[src/rtl/baud_cfg_pkg.sv]
// Shared types and constants for the baud-rate change sequencer.
// Optional drain timeout is enabled with the BAUD_DRAIN_TIMEOUT_EN macro.
package baud_cfg_pkg;

  localparam int BAUD_SEL_W = 2;

  localparam logic [BAUD_SEL_W-1:0] BAUD_SEL_4800   = 2'b00;
  localparam logic [BAUD_SEL_W-1:0] BAUD_SEL_9600   = 2'b01;
  localparam logic [BAUD_SEL_W-1:0] BAUD_SEL_115200 = 2'b10;
  localparam logic [BAUD_SEL_W-1:0] BAUD_SEL_AUX    = 2'b11;

  typedef enum logic [2:0] {
    INIT,
    IDLE,
    DRAIN,
    APPLY,
    SETTLE,
    DONE,
    ERR
  } cfg_state_t;

  // Counter width large enough to hold the larger of the two interval lengths.
  function automatic int cnt_width(input int a, input int b);
    int m;
    m = (a > b) ? a : b;
    return $clog2(m + 1);
  endfunction

endpackage

[src/rtl/baud_cfg_controller_counter.sv]
// Loadable, saturating down-counter with a zero flag.
// Shared by the SETTLE interval and the optional drain timeout
// (BAUD_DRAIN_TIMEOUT_EN).
module cfg_cycle_counter #(
  parameter int WIDTH = 4
) (
  input  logic             clk_in,
  input  logic             reset,
  input  logic             load,
  input  logic [WIDTH-1:0] load_value,
  input  logic             enable,
  output logic             zero
);

  logic [WIDTH-1:0] count_reg;

  // Load wins over decrement; the count stops at zero instead of wrapping.
  always_ff @(posedge clk_in or posedge reset) begin
    if (reset) begin
      count_reg <= '0;
    end else if (load) begin
      count_reg <= load_value;
    end else if (enable && (count_reg != '0)) begin
      count_reg <= count_reg - 1'b1;
    end
  end

  assign zero = (count_reg == '0);

endmodule

[src/rtl/baud_cfg_controller.sv]
// Baud-rate change sequencer: drains the UART, pulses the divider reset,
// applies the new select, waits a settle interval, then acknowledges.
// Also runs the power-up apply/settle pass after reset.
// Optional feature macro: BAUD_DRAIN_TIMEOUT_EN (aborts a drain that
// exceeds DRAIN_TIMEOUT cycles with a cfg_err pulse).
module baud_cfg_controller
  import baud_cfg_pkg::*;
#(
  parameter int                    SETTLE_CYCLES = 16,
  parameter logic [BAUD_SEL_W-1:0] DEFAULT_SEL   = BAUD_SEL_9600,
  parameter int                    DRAIN_TIMEOUT = 1_000_000
) (
  input  logic                  clk_in,
  input  logic                  reset,
  input  logic                  cfg_req,
  input  logic [BAUD_SEL_W-1:0] cfg_sel,
  output logic                  cfg_busy,
  output logic                  cfg_ack,
  output logic                  cfg_err,
  input  logic                  tx_busy,
  input  logic                  rx_busy,
  output logic                  tx_hold,
  output logic                  rx_hold,
  output logic                  div_rst,
  output logic [BAUD_SEL_W-1:0] baud_sel,
  output logic                  link_ready
);

  localparam int CNT_W = cnt_width(SETTLE_CYCLES, DRAIN_TIMEOUT);
  localparam logic [CNT_W-1:0] SETTLE_LOAD = CNT_W'(SETTLE_CYCLES - 1);
`ifdef BAUD_DRAIN_TIMEOUT_EN
  localparam logic [CNT_W-1:0] DRAIN_LOAD = CNT_W'(DRAIN_TIMEOUT - 1);
  logic err_reg;
`endif

  cfg_state_t            state_reg;
  cfg_state_t            state_next;
  logic [BAUD_SEL_W-1:0] pending_sel_reg;
  logic                  powerup_reg;
  logic                  drain_clear;
  logic                  cnt_load;
  logic [CNT_W-1:0]      cnt_load_value;
  logic                  cnt_enable;
  logic                  cnt_zero;

  assign drain_clear = !tx_busy && !rx_busy;

  // Next-state selection; the counter zero flag ends SETTLE (and DRAIN on timeout).
  always_comb begin
    state_next = state_reg;
    case (state_reg)
      INIT:   state_next = APPLY;
      IDLE: begin
        if (cfg_req) begin
          state_next = (cfg_sel == baud_sel) ? DONE : DRAIN;
        end
      end
      DRAIN: begin
        if (drain_clear) begin
          state_next = APPLY;
        end
`ifdef BAUD_DRAIN_TIMEOUT_EN
        else if (cnt_zero) begin
          state_next = ERR;
        end
`endif
      end
      APPLY:  state_next = SETTLE;
      SETTLE: begin
        if (cnt_zero) begin
          state_next = powerup_reg ? IDLE : DONE;
        end
      end
      DONE:   state_next = IDLE;
      ERR:    state_next = IDLE;
      default: state_next = INIT;
    endcase
  end

  // Counter is loaded on entry to SETTLE (and DRAIN when the timeout is built in).
  always_comb begin
    cnt_load       = 1'b0;
    cnt_load_value = SETTLE_LOAD;
    cnt_enable     = (state_reg == SETTLE);
    if ((state_next == SETTLE) && (state_reg != SETTLE)) begin
      cnt_load = 1'b1;
    end
`ifdef BAUD_DRAIN_TIMEOUT_EN
    else if ((state_next == DRAIN) && (state_reg != DRAIN)) begin
      cnt_load       = 1'b1;
      cnt_load_value = DRAIN_LOAD;
    end
    if (state_reg == DRAIN) begin
      cnt_enable = 1'b1;
    end
`endif
  end

  cfg_cycle_counter #(
    .WIDTH(CNT_W)
  ) u_counter (
    .clk_in    (clk_in),
    .reset     (reset),
    .load      (cnt_load),
    .load_value(cnt_load_value),
    .enable    (cnt_enable),
    .zero      (cnt_zero)
  );

  // State register plus Moore outputs registered from the upcoming state.
  always_ff @(posedge clk_in or posedge reset) begin
    if (reset) begin
      state_reg  <= INIT;
      tx_hold    <= 1'b1;
      rx_hold    <= 1'b1;
      cfg_busy   <= 1'b1;
      div_rst    <= 1'b0;
      link_ready <= 1'b0;
      cfg_ack    <= 1'b0;
`ifdef BAUD_DRAIN_TIMEOUT_EN
      err_reg    <= 1'b0;
`endif
    end else begin
      state_reg  <= state_next;
      tx_hold    <= 1'b1;
      rx_hold    <= 1'b1;
      cfg_busy   <= 1'b1;
      div_rst    <= 1'b0;
      link_ready <= 1'b0;
      cfg_ack    <= 1'b0;
`ifdef BAUD_DRAIN_TIMEOUT_EN
      err_reg    <= (state_next == ERR);
`endif
      case (state_next)
        IDLE: begin
          tx_hold    <= 1'b0;
          rx_hold    <= 1'b0;
          cfg_busy   <= 1'b0;
          link_ready <= 1'b1;
        end
        DRAIN: begin
          link_ready <= 1'b1;
        end
        APPLY: begin
          div_rst <= 1'b1;
        end
        DONE: begin
          tx_hold    <= 1'b0;
          rx_hold    <= 1'b0;
          link_ready <= 1'b1;
          cfg_ack    <= 1'b1;
        end
        ERR: begin
          tx_hold    <= 1'b0;
          rx_hold    <= 1'b0;
          link_ready <= 1'b1;
        end
        default: begin
        end
      endcase
    end
  end

  // Select register, captured request and the power-up pass flag.
  always_ff @(posedge clk_in or posedge reset) begin
    if (reset) begin
      baud_sel        <= DEFAULT_SEL;
      pending_sel_reg <= DEFAULT_SEL;
      powerup_reg     <= 1'b1;
    end else begin
      if ((state_reg == IDLE) && cfg_req && (cfg_sel != baud_sel)) begin
        pending_sel_reg <= cfg_sel;
      end
      if (state_reg == APPLY) begin
        baud_sel <= pending_sel_reg;
      end
      if ((state_reg == SETTLE) && cnt_zero) begin
        powerup_reg <= 1'b0;
      end
    end
  end

`ifdef BAUD_DRAIN_TIMEOUT_EN
  assign cfg_err = err_reg;
`else
  assign cfg_err = 1'b0;
`endif

endmodule

[config.mk]
export PLATFORM = asap7
export DESIGN_NAME = baud_cfg_controller
export DESIGN_NICKNAME = d
export VERILOG_FILES = /design/src/rtl/baud_cfg_pkg.sv /design/src/rtl/baud_cfg_controller_counter.sv /design/src/rtl/baud_cfg_controller.sv
export SDC_FILE = /design/constraint.sdc
export NUM_CORES = 1
export LEC_CHECK = 0
export ABC_AREA = 1
export BUFFER_PORTS_ARGS = -buffer_cell BUFx2_ASAP7_75t_R
export CAP_MARGIN = 20
export CORE_MARGIN = 3
export CORE_UTILIZATION = 35
export CORNER = TC
export DETAILED_ROUTE_END_ITERATION = 12
export HOLD_SLACK_MARGIN = 3.0
export PLACE_DENSITY = 0.51
export SYNTH_ARGS = -nofsm -noshare
export SYNTH_HDL_FRONTEND = slang
export SYNTH_HIERARCHICAL = 1
export SYNTH_MINIMUM_KEEP_SIZE = 0
export SYNTH_SLANG_ARGS = --single-unit
[constraint.sdc]
# times in ps, capacitances in fF
create_clock -name clk_in -period 900 [get_ports clk_in]
set_input_delay 45 -clock clk_in [delete_from_list [all_inputs] [get_ports clk_in]]
set_output_delay 45 -clock clk_in [all_outputs]
set_load 1 [all_outputs]
## Word level (Yosys, flattened, before mapping)

Cells that the tools add are included.
W data, S select, Z words.

| cells by class | value |
|---|---|
| add/subtract/negate cells | 1 |
| equal/unequal tests | 15 |
| muxes and demuxes | 14 |
| reductions and logical operators | 15 |

Operators by type and width:

| operator | number |
|---|---|
| $mux W20 | 2 |
| $logic_not A20 Y1 | 1 |
| $reduce_bool A20 Y1 | 1 |
| $sub A20 B1 Y20 const B | 1 |
| $eq A3 B3 Y1 const B | 6 |
| $pmux W3 S6 | 1 |
| $mux W3 | 5 |
| $eq A3 B2 Y1 const B | 4 |
| $eq A3 B1 Y1 const B | 2 |
| $logic_and A1 B1 Y1 | 6 |
| $mux W1 | 6 |
| $reduce_or A4 Y1 | 1 |
| $logic_not A3 Y1 | 1 |
| $ne A3 B3 Y1 const B | 1 |
| $reduce_or A3 Y1 | 1 |
| $eq A2 B2 Y1 | 1 |
| $logic_not A1 Y1 | 2 |
| $ne A2 B2 Y1 | 1 |
| $reduce_bool A2 Y1 | 1 |
| $reduce_or A2 Y1 | 1 |

| storage, ports and cells | value |
|---|---|
| bits in registers | 33 |
| input port bits | 7 |
| output and inout port bits | 9 |
| word-level logic and storage cells | 55 |

## Logic depth before layout (Yosys ltp)

Gate-level depths: netlist (run 1).

| logic depth | value |
|---|---|
| word-level depth | 8 |
| gate-level depth with buffers | 11 |
| depth with buffers taken out | 10 |

## Modules after synthesis

Netlist (run 1), hierarchy kept.

Modules (own cells, without submodules):

| module | times used | cells an instance | area each (um^2) | seq. area each (um^2) |
|---|---|---|---|---|
| cfg_cycle_counter | 1 | 194 | 24.567 | 7.582 |
| baud_cfg_controller | 1 | 74 | 10.264 | 4.928 |

## Worst setup path before layout (run 1)

No wires, ideal clock.

| path | value |
|---|---|
| path type | register to register |
| start point | register u_counter.count_reg[0] |
| end point | register u_counter.count_reg[5] |
| setup time | 26.6 ps |
| arrival time | 280.7 ps |
| required time | 873.4 ps |
| slack | 592.7 ps |
| stages on the path, launching flop included | 9 |
| buffers on the path | 1 |
| period minus slack after synthesis | 307.3 ps |
| cells stage by stage | DFFASRHQNx1 > NAND2x2 > NOR2x2 > NAND2x2 > NOR2x2 > AOI21x1 > NOR2x2 > BUFx6f > AOI21x1 |

| on the way | value |
|---|---|
| cells in the longest elaborated chain, start to end | 7 |
| elaborated cells on any way between the ends | 12 |
| those cells by class | add/sub (1); eq/ne (1); mux (5); reduce/logical (5) |

Ends and longest elaborated chain:

| what | RTL line | RTL |
|---|---|---|
| start: declaration | baud_cfg_controller_counter.sv:15 | `logic [WIDTH-1:0] count_reg;` |
| start signal: assignment | baud_cfg_controller_counter.sv:22 | `count_reg <= load_value;` |
| start signal: assignment | baud_cfg_controller_counter.sv:24 | `count_reg <= count_reg - 1'b1;` |
| $logic_not A20 Y1 | baud_cfg_controller_counter.sv:28 | `assign zero = (count_reg == '0);` |
| $mux W3 | baud_cfg_controller.sv:70 | `if (cnt_zero) begin` |
| $pmux W3 S6 | baud_cfg_controller.sv:51 | `case (state_reg)` |
| $eq A3 B3 Y1 | baud_cfg_controller.sv:85 | `if ((state_next == SETTLE) && (state_reg != SETTLE)) begin` |
| $logic_and A1 B1 Y1 | baud_cfg_controller.sv:85 |  |
| $mux W1 | baud_cfg_controller.sv:85 |  |
| $mux W20 or $reduce_bool A2 Y1 (tied branches) | - |  |

Parallel ways exist; a longest one is shown, timed or not. The select of a mux whose other input is x is not followed.
A chain may end at the register's enable or synchronous reset.

## Worst setup path in the final report (run 1)

| path | value |
|---|---|
| start point | register state_reg[0] |
| end point | register u_counter.count_reg[5] |

| on the way | value |
|---|---|
| cells in the longest elaborated chain, start to end | 7 |
| elaborated cells on any way between the ends | 19 |
| those cells by class | eq/ne (8); mux (6); reduce/logical (5) |

Ends and longest elaborated chain:

| what | RTL line | RTL |
|---|---|---|
| start: declaration | baud_cfg_controller.sv:36 | `cfg_state_t state_reg;` |
| start signal: assignment | baud_cfg_controller.sv:124 | `state_reg <= state_next;` |
| $eq A3 B3 Y1 | baud_cfg_controller.sv:51 |  |
| $reduce_or A2 Y1 (no source line) | - |  |
| $pmux W3 S6 | baud_cfg_controller.sv:51 |  |
| $eq A3 B3 Y1 | baud_cfg_controller.sv:85 |  |
| $logic_and A1 B1 Y1 * | baud_cfg_controller.sv:85 |  |
| $mux W1 * | baud_cfg_controller.sv:85 |  |
| named net cnt_load | baud_cfg_controller.sv:41 | `logic cnt_load;` |
| $mux W20 or $reduce_bool A2 Y1 (tied branches) | - |  |

The timed path passes the listed nets; every way through them passes the cells marked *.

==> flow_summary.yaml, run 1 <==
run_status:
  status: "completed"
layout:
  antenna_cells: 0
  nets: 337
  fillCellCount: 524
  multi_input_area_um2: 19.3
  area_delta_synth_final_pct: 14.9
  seqCellArea_um2: 12.5
  largest_reg_flops: 20
  drive_gt1_share_pct: 22.4
critical_path:
  path_buf_inv: 1
  slowest_stage: "DFFASRHQNx1"
  crit_fanout: 32
  path_class: "reg2reg"
  r2r_setup_slack_ps: 517
  max_stage_delay_ps: 94
  r2r_cells: 7
  crit_required_ps: 933
  crit_family: "simple AND/OR/NAND/NOR gates"
  cp.arrival_ps: 416
  cp-start-kind: "flop"
  path_depth: 7
  critPathCaptureType: "flop"
  crit_path_cell_trace: "NOR2x1, AND2x2, INVx1, OA21x2, AOI22x1, NOR2x1, AOI21x1"
  path_common_cell: "NOR2x1"
synth:
  synth-adder-area-share_pct: 0
  synth_cell_types: 28
  yosys.area_share.xor_xnor_pct: 6.03
  yosysMostFrequentCell: "NAND2x1"
  synth-seq-area-share_pct: 35.9
  synth-simple-area-share_pct: 29.0
  synth_top_cell_area_share_pct: 35.9
  synth_top_area_cell: "DFFASRHQNx1"
  netlist_area_um2: 34.8
  ys_ff_latch: 33
  ys_top_cells_by_area: "DFFASRHQNx1, NAND2x1, AOI21x1, OAI21x1, XOR2x2"
  avgSynthCellArea_um2: 0.130
  synth_cells: 268
  yosys_warnings: 33
  synth-main-ff-cell: "DFFASRHQNx1"
  async_flop_share_pct: 100
  synth_comb_area_leader: "simple AND/OR/NAND/NOR gates"
  synth_common_cells: "NAND2x1, INVx1, DFFASRHQNx1, AOI21x1, NOR2x1"
  synth_compound_area_share_pct: 20.3
floorplan:
  start_util_pct: 36.1
  io_pins: 16
  dieArea_um2: 255
  num_rows: 36
  die_h_um: 16.0
  die_x_um: 16.0
  core_um2: 96.6
cts:
  post-cts-setup-buffers: 0
  cts_max_level: 2
  cts_sinks: 33
  post_cts_resized: 0
  clock_latency_ps: 53
  hold_buffers: 0
  cts_buffer_depth: 2
  clock-root-buffer: "BUFx2"
  cts_inserted_buffers: 5
  path_clk_slew_ps: 36
  cts_tree: "built"
detailed_routing:
  drt_first_pass_iters: 3
  route.final.wire_length_um: 568
  vias_per_cell: 5.25
  drtIter0Drc: 55
  num_vias: 2114
  wl_per_cell_um: 1.41
  antenna_left: 0
  route.detailed.drc: 0
timing:
  hold_viol: 0
  fmaxAchievable_ghz: 2.61
  timing.final.ws_setup_ps: 517
  max_slew_margin_pct: 43.1
  setup_tns_ps: 0
  worst_pin_slew_ps: 182
  fin_skew_ps: 5.35
  setup_violations: 0
  maxSlewViolCount: 0
  rsz0062_at_grt: "no"
  finalCritPeriodShare_pct: 42.5
  period_needed_ps: 383
power:
  p_per_area_nw_per_um2: 7420
  ir_worst_vdd_uv: 1480
  total_leakage_power_nw: 24.6
  finalPower_mw: 0.297
worst_hold_path:
  hp-class: "in2reg"
  holdPathStages: 2
place:
  routabilityCongestion: 0.510
  pre_cts_ws_ps: 517
  hpwl_um: 446
  io_buffers: 14
flow_run:
  drv_cap: 0
global_routing:
  gr-total-overflow: 0
  grt_start_max_net_pins: 33
  grt.total_usage_pct: 2.89
  grt_pass1_vias: 1993
  grt_pass1_wl_um: 982
-- where the power goes --
group | internal, mW | switching (mW) | total (mW)
Combinational | 0.0709 | 0.0993 | 0.170
Sequential | 0.0701 | 0.0253 | 0.0954
Clock | 0.0155 | 0.0159 | 0.0314
-- metal layers --
metal | vias up | global-route usage [%] | wire [um]
M1 | 895 | - | -
M2 | 1160 | 6.97 | 264
M3 | 44 | 5.19 | 255
M4 | 15 | 0.630 | 19
M5 | 0 | 1.31 | 29
M6 | 0 | 0 | 0
M7 | - | 0 | 0
-- cells in the final DEF (no fill, tap or decap) --
cell type and count:
AND4x1 1, NAND3x1 2, NOR2x2 6, AOI21x1 21
AOI22x1 6, TIEHIx1 37, INVx1 40, XOR2x2 11
NOR2x1 17, TIELOx1 17, INVx2 1, AND2x2 14
NOR3x1 1, XNOR2x2 1, NAND2x1 50, XOR2x1 1
OR2x2 3, BUFx2 19, INVx4 1, OR3x1 1
DFFASRHQNx1 33, AND3x1 4, NAND2x2 6, OA21x2 9
AO21x1 9, INVx3 1, BUFx10 2, OAI21x1 16
AOI211x1 1
-- layout make-up --
type                       count  area share (%)
timing repair buffer          14            2.55
tie                           54            5.90
inverter                      42            4.70
tap                           72            5.25
multi-input combinational    180            48.2
clock buffer                   7            1.93
sequential                    33            31.3
clock inverter                 1           0.219
-- stage by stage --
step           util, %  instances  area (um^2)  hold WS (ps)
6_report          41.4        403         40.0          10.6
5_1_grt           41.4        403         40.0          4.77
4_1_cts           41.4        403         40.0          7.35
3_5_place_dp      40.5        395         39.2          57.2
3_3_place_gp      40.5        395         39.2          55.5
2_1_floorplan        -        319         37.1          52.6
-- cell families after synthesis --
group / Yosys count
xor+xnor: 13
compound gates: 62
simple gates: 105
flops: 33
buf+inv: 52
other cells: 3
-- final timing paths --
path,endpoint,start
worst min-delay path,pending_sel_reg[0],cfg_sel[0]
worst max register to register,u_counter/count_reg[5],state_reg[0]
min in group asynchronous,cfg_ack,reset
worst min register to register,powerup_reg,powerup_reg
max in group asynchronous,baud_sel[0],reset
worst max-delay path,u_counter/count_reg[5],state_reg[0]
(Power assumes the default switching activity.)
==> inputs of run 2 (changes only) <==
Clock period 900 ps to 360 ps, I/O delays scaled along.
==> flow_summary.yaml, run 2 (same netlist as run 1, synthesis figures left out) <==
power:
  ir_worst_vdd_uv: 3930
  finalPower_mw: 0.753
  total_leakage_power_nw: 26.1
  p_per_area_nw_per_um2: 18300
layout:
  post-route-util_pct: 42.7
  final_area_um2: 41.2
  largest_reg_flops: 20
  nets: 353
  drive_gt1_share_pct: 25.9
  layout_common_cells: "NAND2x1, INVx1, TIEHIx1"
  antenna_cells: 0
  mostFrequentLayoutCell: "NAND2x1"
  area_delta_synth_final_pct: 18.4
global_routing:
  grt.total_usage_pct: 2.99
  grt_start_max_net_pins: 21
  gr-total-overflow: 0
  grt_pass1_vias: 2149
  grt_pass1_wl_um: 1020
detailed_routing:
  wl_m2_um: 267
  drt_first_pass_iters: 2
  num_vias: 2185
  m3_length_um: 281
  route.m4.wl_um: 17
  route.final.wire_length_um: 593
  wl_per_cell_um: 1.42
  antenna_left: 0
  vias_per_cell: 5.21
  drtIter0Drc: 25
  route.detailed.drc: 0
critical_path:
  path_class: "reg2reg"
  cp-start-kind: "flop"
  crit_required_ps: 406
  max_stage_delay_ps: 85
  crit_path_cell_trace: "NAND2x2, NOR2x2, NAND2x2, NOR2x2, AOI21x1, NOR2x2, NAND2x1, OAI21x1"
  slowest_stage: "DFFASRHQNx1"
  crit_fanout: 20
  r2r_cells: 8
  rr_startpoint: "u_counter/count_reg[0]"
  critPathCaptureType: "flop"
  r2r_end: "u_counter/count_reg[17]"
  path_common_cell: "NOR2x2"
  cp.arrival_ps: 378
  r2r_setup_slack_ps: 28
flow_run:
  drv_cap: 0
place:
  place_area_um2: 39.6
  routabilityCongestion: 0.509
  io_buffers: 14
  hpwl_um: 459
cts:
  cts_inserted_buffers: 5
  cts_max_level: 2
  path_clk_slew_ps: 33
  cts_tree: "built"
  cts_sinks: 33
  post_cts_resized: 0
  clock-root-buffer: "BUFx2"
  cts_buffer_depth: 2
  clock_latency_ps: 53
floorplan:
  core_um2: 96.6
  die_x_um: 16.0
  num_rows: 36
  start_util_pct: 36.1
  dieArea_um2: 255
  io_pins: 16
  die_h_um: 16.0
timing:
  fin_skew_ps: 4.78
  period_needed_ps: 332
  finalCritPeriodShare_pct: 92.1
  max_slew_margin_pct: 43.2
  fmaxAchievable_ghz: 3.02
  setup_violations: 0
  hold_viol: 0
  worst_pin_slew_ps: 182
  rsz0062_at_grt: "no"
  maxSlewViolCount: 0
  setup_tns_ps: 0
worst_hold_path:
  hp-class: "in2async"
run_status:
  status: "completed"
==> run 2: repair_timing <==
action | 4_1_cts | 5_1_grt
setup buffers | 0 | 0
hold buffers | 10 | 1
endpoints found under the hold margin | 14 | 1
==> run 2: area by class of cell <==
type | count | area, um^2
clock buffer | 8 | 0.846
tie | 54 | 2.36
inverter | 42 | 1.88
tap | 72 | 2.10
timing repair buffer | 30 | 2.26
multi-input combinational | 180 | 19.3
fill | 528 | 55.3
sequential | 33 | 12.5
==> run 2: metrics by stage <==
step | setup WS, ps | instances | hold slack, ps
2_1_floorplan | 52.7 | 319 | 25.6
5_1_grt | 9.77 | 419 | 4.77
6_report | 28.4 | 419 | 7.40
3_5_place_dp | 34.1 | 400 | 48.4
4_1_cts | 27.1 | 418 | 3.19
3_3_place_gp | 35.6 | 400 | 48.1
==> run 2: power breakdown <==
group | internal, mW | switching, mW
Clock | 0.0400 | 0.0383
Sequential | 0.175 | 0.0614
Combinational | 0.185 | 0.254
==> run 2: worst max-delay path by stage <==
| stage | startpoint | to | slack, ps | cells past startpoint |
|---|---|---|---|---|
| 2_1_floorplan | u_counter/count_reg[0] | u_counter/count_reg[5] | 53 | 8 |
| 6_report | u_counter/count_reg[0] | u_counter/count_reg[17] | 28 | 8 |
| 5_1_grt | u_counter/count_reg[0] | u_counter/count_reg[8] | 10 | 8 |
| 4_1_cts | u_counter/count_reg[0] | u_counter/count_reg[17] | 27 | 8 |
| 3_3_place_gp | u_counter/count_reg[1] | link_ready | 36 | 10 |
| 3_5_place_dp | u_counter/count_reg[1] | link_ready | 34 | 10 |
==> run 2: worst max-delay path, delay by kind of cell (launching register included) <==
kind / cells / cell delay (ps)
DFF: 1 / 85
and+or+nand+nor: 6 / 193
AOI/OAI and AO/OA: 2 / 39
==> run 2: metal layers <==
| metal | part of all wire (%) | track usage (%) |
|---|---|---|
| M5 | 4.4 | 1.39 |
| M7 | 0 | 0 |
| M6 | 0 | 0 |
| M3 | 47 | 5.77 |
| M2 | 45 | 6.83 |
| M4 | 2.9 | 0.495 |
==> inputs of run 3 (changes only) <==
Settings changed: REMOVE_ABC_BUFFERS set to 1.
==> flow_summary.yaml, run 3 (same netlist as run 1, synthesis figures left out) <==
critical_path:
  cp-start-kind: "flop"
  cp.arrival_ps: 382
  path_buf_inv: 0
  crit_required_ps: 405
  crit_family: "simple AND/OR/NAND/NOR gates"
  path_common_cell: "NOR2x2"
  slowest_stage: "DFFASRHQNx1"
  critPathCaptureType: "flop"
  max_stage_delay_ps: 84
  cp-startpoint: "u_counter/count_reg[0]"
  crit_fanout: 20
  crit_path_cell_trace: "NAND2x2, NOR2x2, NAND2x2, NOR2x2, AOI21x1, NOR2x2, NAND2x1, OAI21x1"
  rr_startpoint: "u_counter/count_reg[0]"
  path_class: "reg2reg"
flow_run:
  drv_cap: 0
layout:
  seqCellArea_um2: 12.5
  layout_common_cells: "NAND2x1, INVx1, TIEHIx1"
  mostFrequentLayoutCell: "NAND2x1"
  multi_input_area_um2: 19.3
  largest_reg_flops: 20
  antenna_cells: 0
  post-route-util_pct: 42.4
  drive_gt1_share_pct: 25.5
  instances_no_fill: 417
  area_delta_synth_final_pct: 17.5
  fillCellCount: 519
  nets: 351
power:
  finalPower_mw: 0.738
  ir_worst_vdd_uv: 4950
  total_leakage_power_nw: 25.7
  p_per_area_nw_per_um2: 18000
global_routing:
  grt_pass1_vias: 2007
  gr-total-overflow: 0
  grt.total_usage_pct: 2.85
  grt_start_max_net_pins: 21
  grt_pass1_wl_um: 974
cts:
  cts_buffer_depth: 2
  post-cts-setup-buffers: 0
  cts_max_level: 2
  clock-root-buffer: "BUFx2"
  path_clk_slew_ps: 32
  clock_latency_ps: 52
  cts_sinks: 33
  cts_tree: "built"
  cts_inserted_buffers: 5
detailed_routing:
  num_vias: 2160
  route.final.wire_length_um: 576
  drt_first_pass_iters: 2
  route.detailed.drc: 0
  wl_per_cell_um: 1.38
  vias_per_cell: 5.18
  antenna_left: 0
  drtIter0Drc: 30
timing:
  setup_tns_ps: 0
  maxSlewViolCount: 0
  max_slew_margin_pct: 43.6
  finalCritPeriodShare_pct: 93.5
  period_needed_ps: 337
  setup_violations: 0
  hold_viol: 0
  fmaxAchievable_ghz: 2.97
  fin_skew_ps: 5.02
  whs_ps: 7.09
  worst_pin_slew_ps: 181
  rsz0062_at_grt: "no"
floorplan:
  start_util_pct: 36.1
  num_rows: 36
  die_h_um: 16.0
  dieArea_um2: 255
  core_um2: 96.6
  die_x_um: 16.0
  io_pins: 16
place:
  hpwl_um: 454
  routabilityCongestion: 0.516
  place_inst: 400
  io_buffers: 14
worst_hold_path:
  hp-class: "in2async"
run_status:
  status: "completed"
[run 3: cell count changes in the layout (fill, tap and decap cells not counted), sizes merged]
| cell | change |
|---|---|
| INV | +1 |
| BUF | -3 |
[run 3: metal layers]
metal / wire (um) / share of wire, % / vias up / track usage (%)
M7: 0 / 0 / - / 0
M6: 0 / 0 / 0 / 0
M5: 15 / 2.6 / 0 / 0.792
M4: 19 / 3.3 / 14 / 0.855
M3: 285 / 49 / 46 / 5.60
M2: 257 / 45 / 1176 / 6.50
M1: - / - / 924 / -
[run 3: final timing paths]
check	end	slack (ps)	cells after the start
setup reg to reg	u_counter/count_reg[17]	23	8
min in group clk_in	div_rst	8	4
hold / removal	pending_sel_reg[1]	7	3
setup / recovery	u_counter/count_reg[17]	23	8
max in group asynchronous	rx_hold	287	3
hold reg to reg	powerup_reg	55	1
[run 3: worst reg2reg max path: cells and delay by family, from the launching register on]
kind             cells  stage delay, ps
flip-flops           1              84
AO/OA/AOI/OAI        2              41
AND/OR/NAND/NOR      6             206
[run 3: final cells by class]
type | instances | area share (%)
clock buffers | 7 | 1.50
repair buffers | 28 | 5.16
tie cells | 54 | 5.77
well taps | 72 | 5.13
clock inverters | 1 | 0.178
multi-input cells | 180 | 47.1
flip-flops and latches | 33 | 30.6
inverters | 42 | 4.59
[run 3: per-stage QoR]
| step | worst slack, ps | cell area (um^2) |
|---|---|---|
| global route | 11.5 | 40.9 |
| CTS | 29.5 | 40.9 |
| floorplan | 16.6 | 36.0 |
| global placement | 36.9 | 39.6 |
| finish | 23.2 | 40.9 |
| detailed placement | 35.6 | 39.6 |
[run 3: timing repair]
item / 4_1_cts / 5_1_grt
hold buffers: 9 / 0
gates resized for setup: 0 / 0
endpoints found under the hold margin: 15 / 0
[run 3: power by group]
| group | switching [mW] | total (mW) | leakage (nW) | internal, mW |
|---|---|---|---|---|
| combinational | 0.253 | 0.437 | 19.3 | 0.184 |
| clock | 0.0376 | 0.0649 | 0.725 | 0.0273 |
| sequential | 0.0604 | 0.236 | 5.70 | 0.175 |
| total | 0.351 | 0.738 | 25.7 | 0.387 |
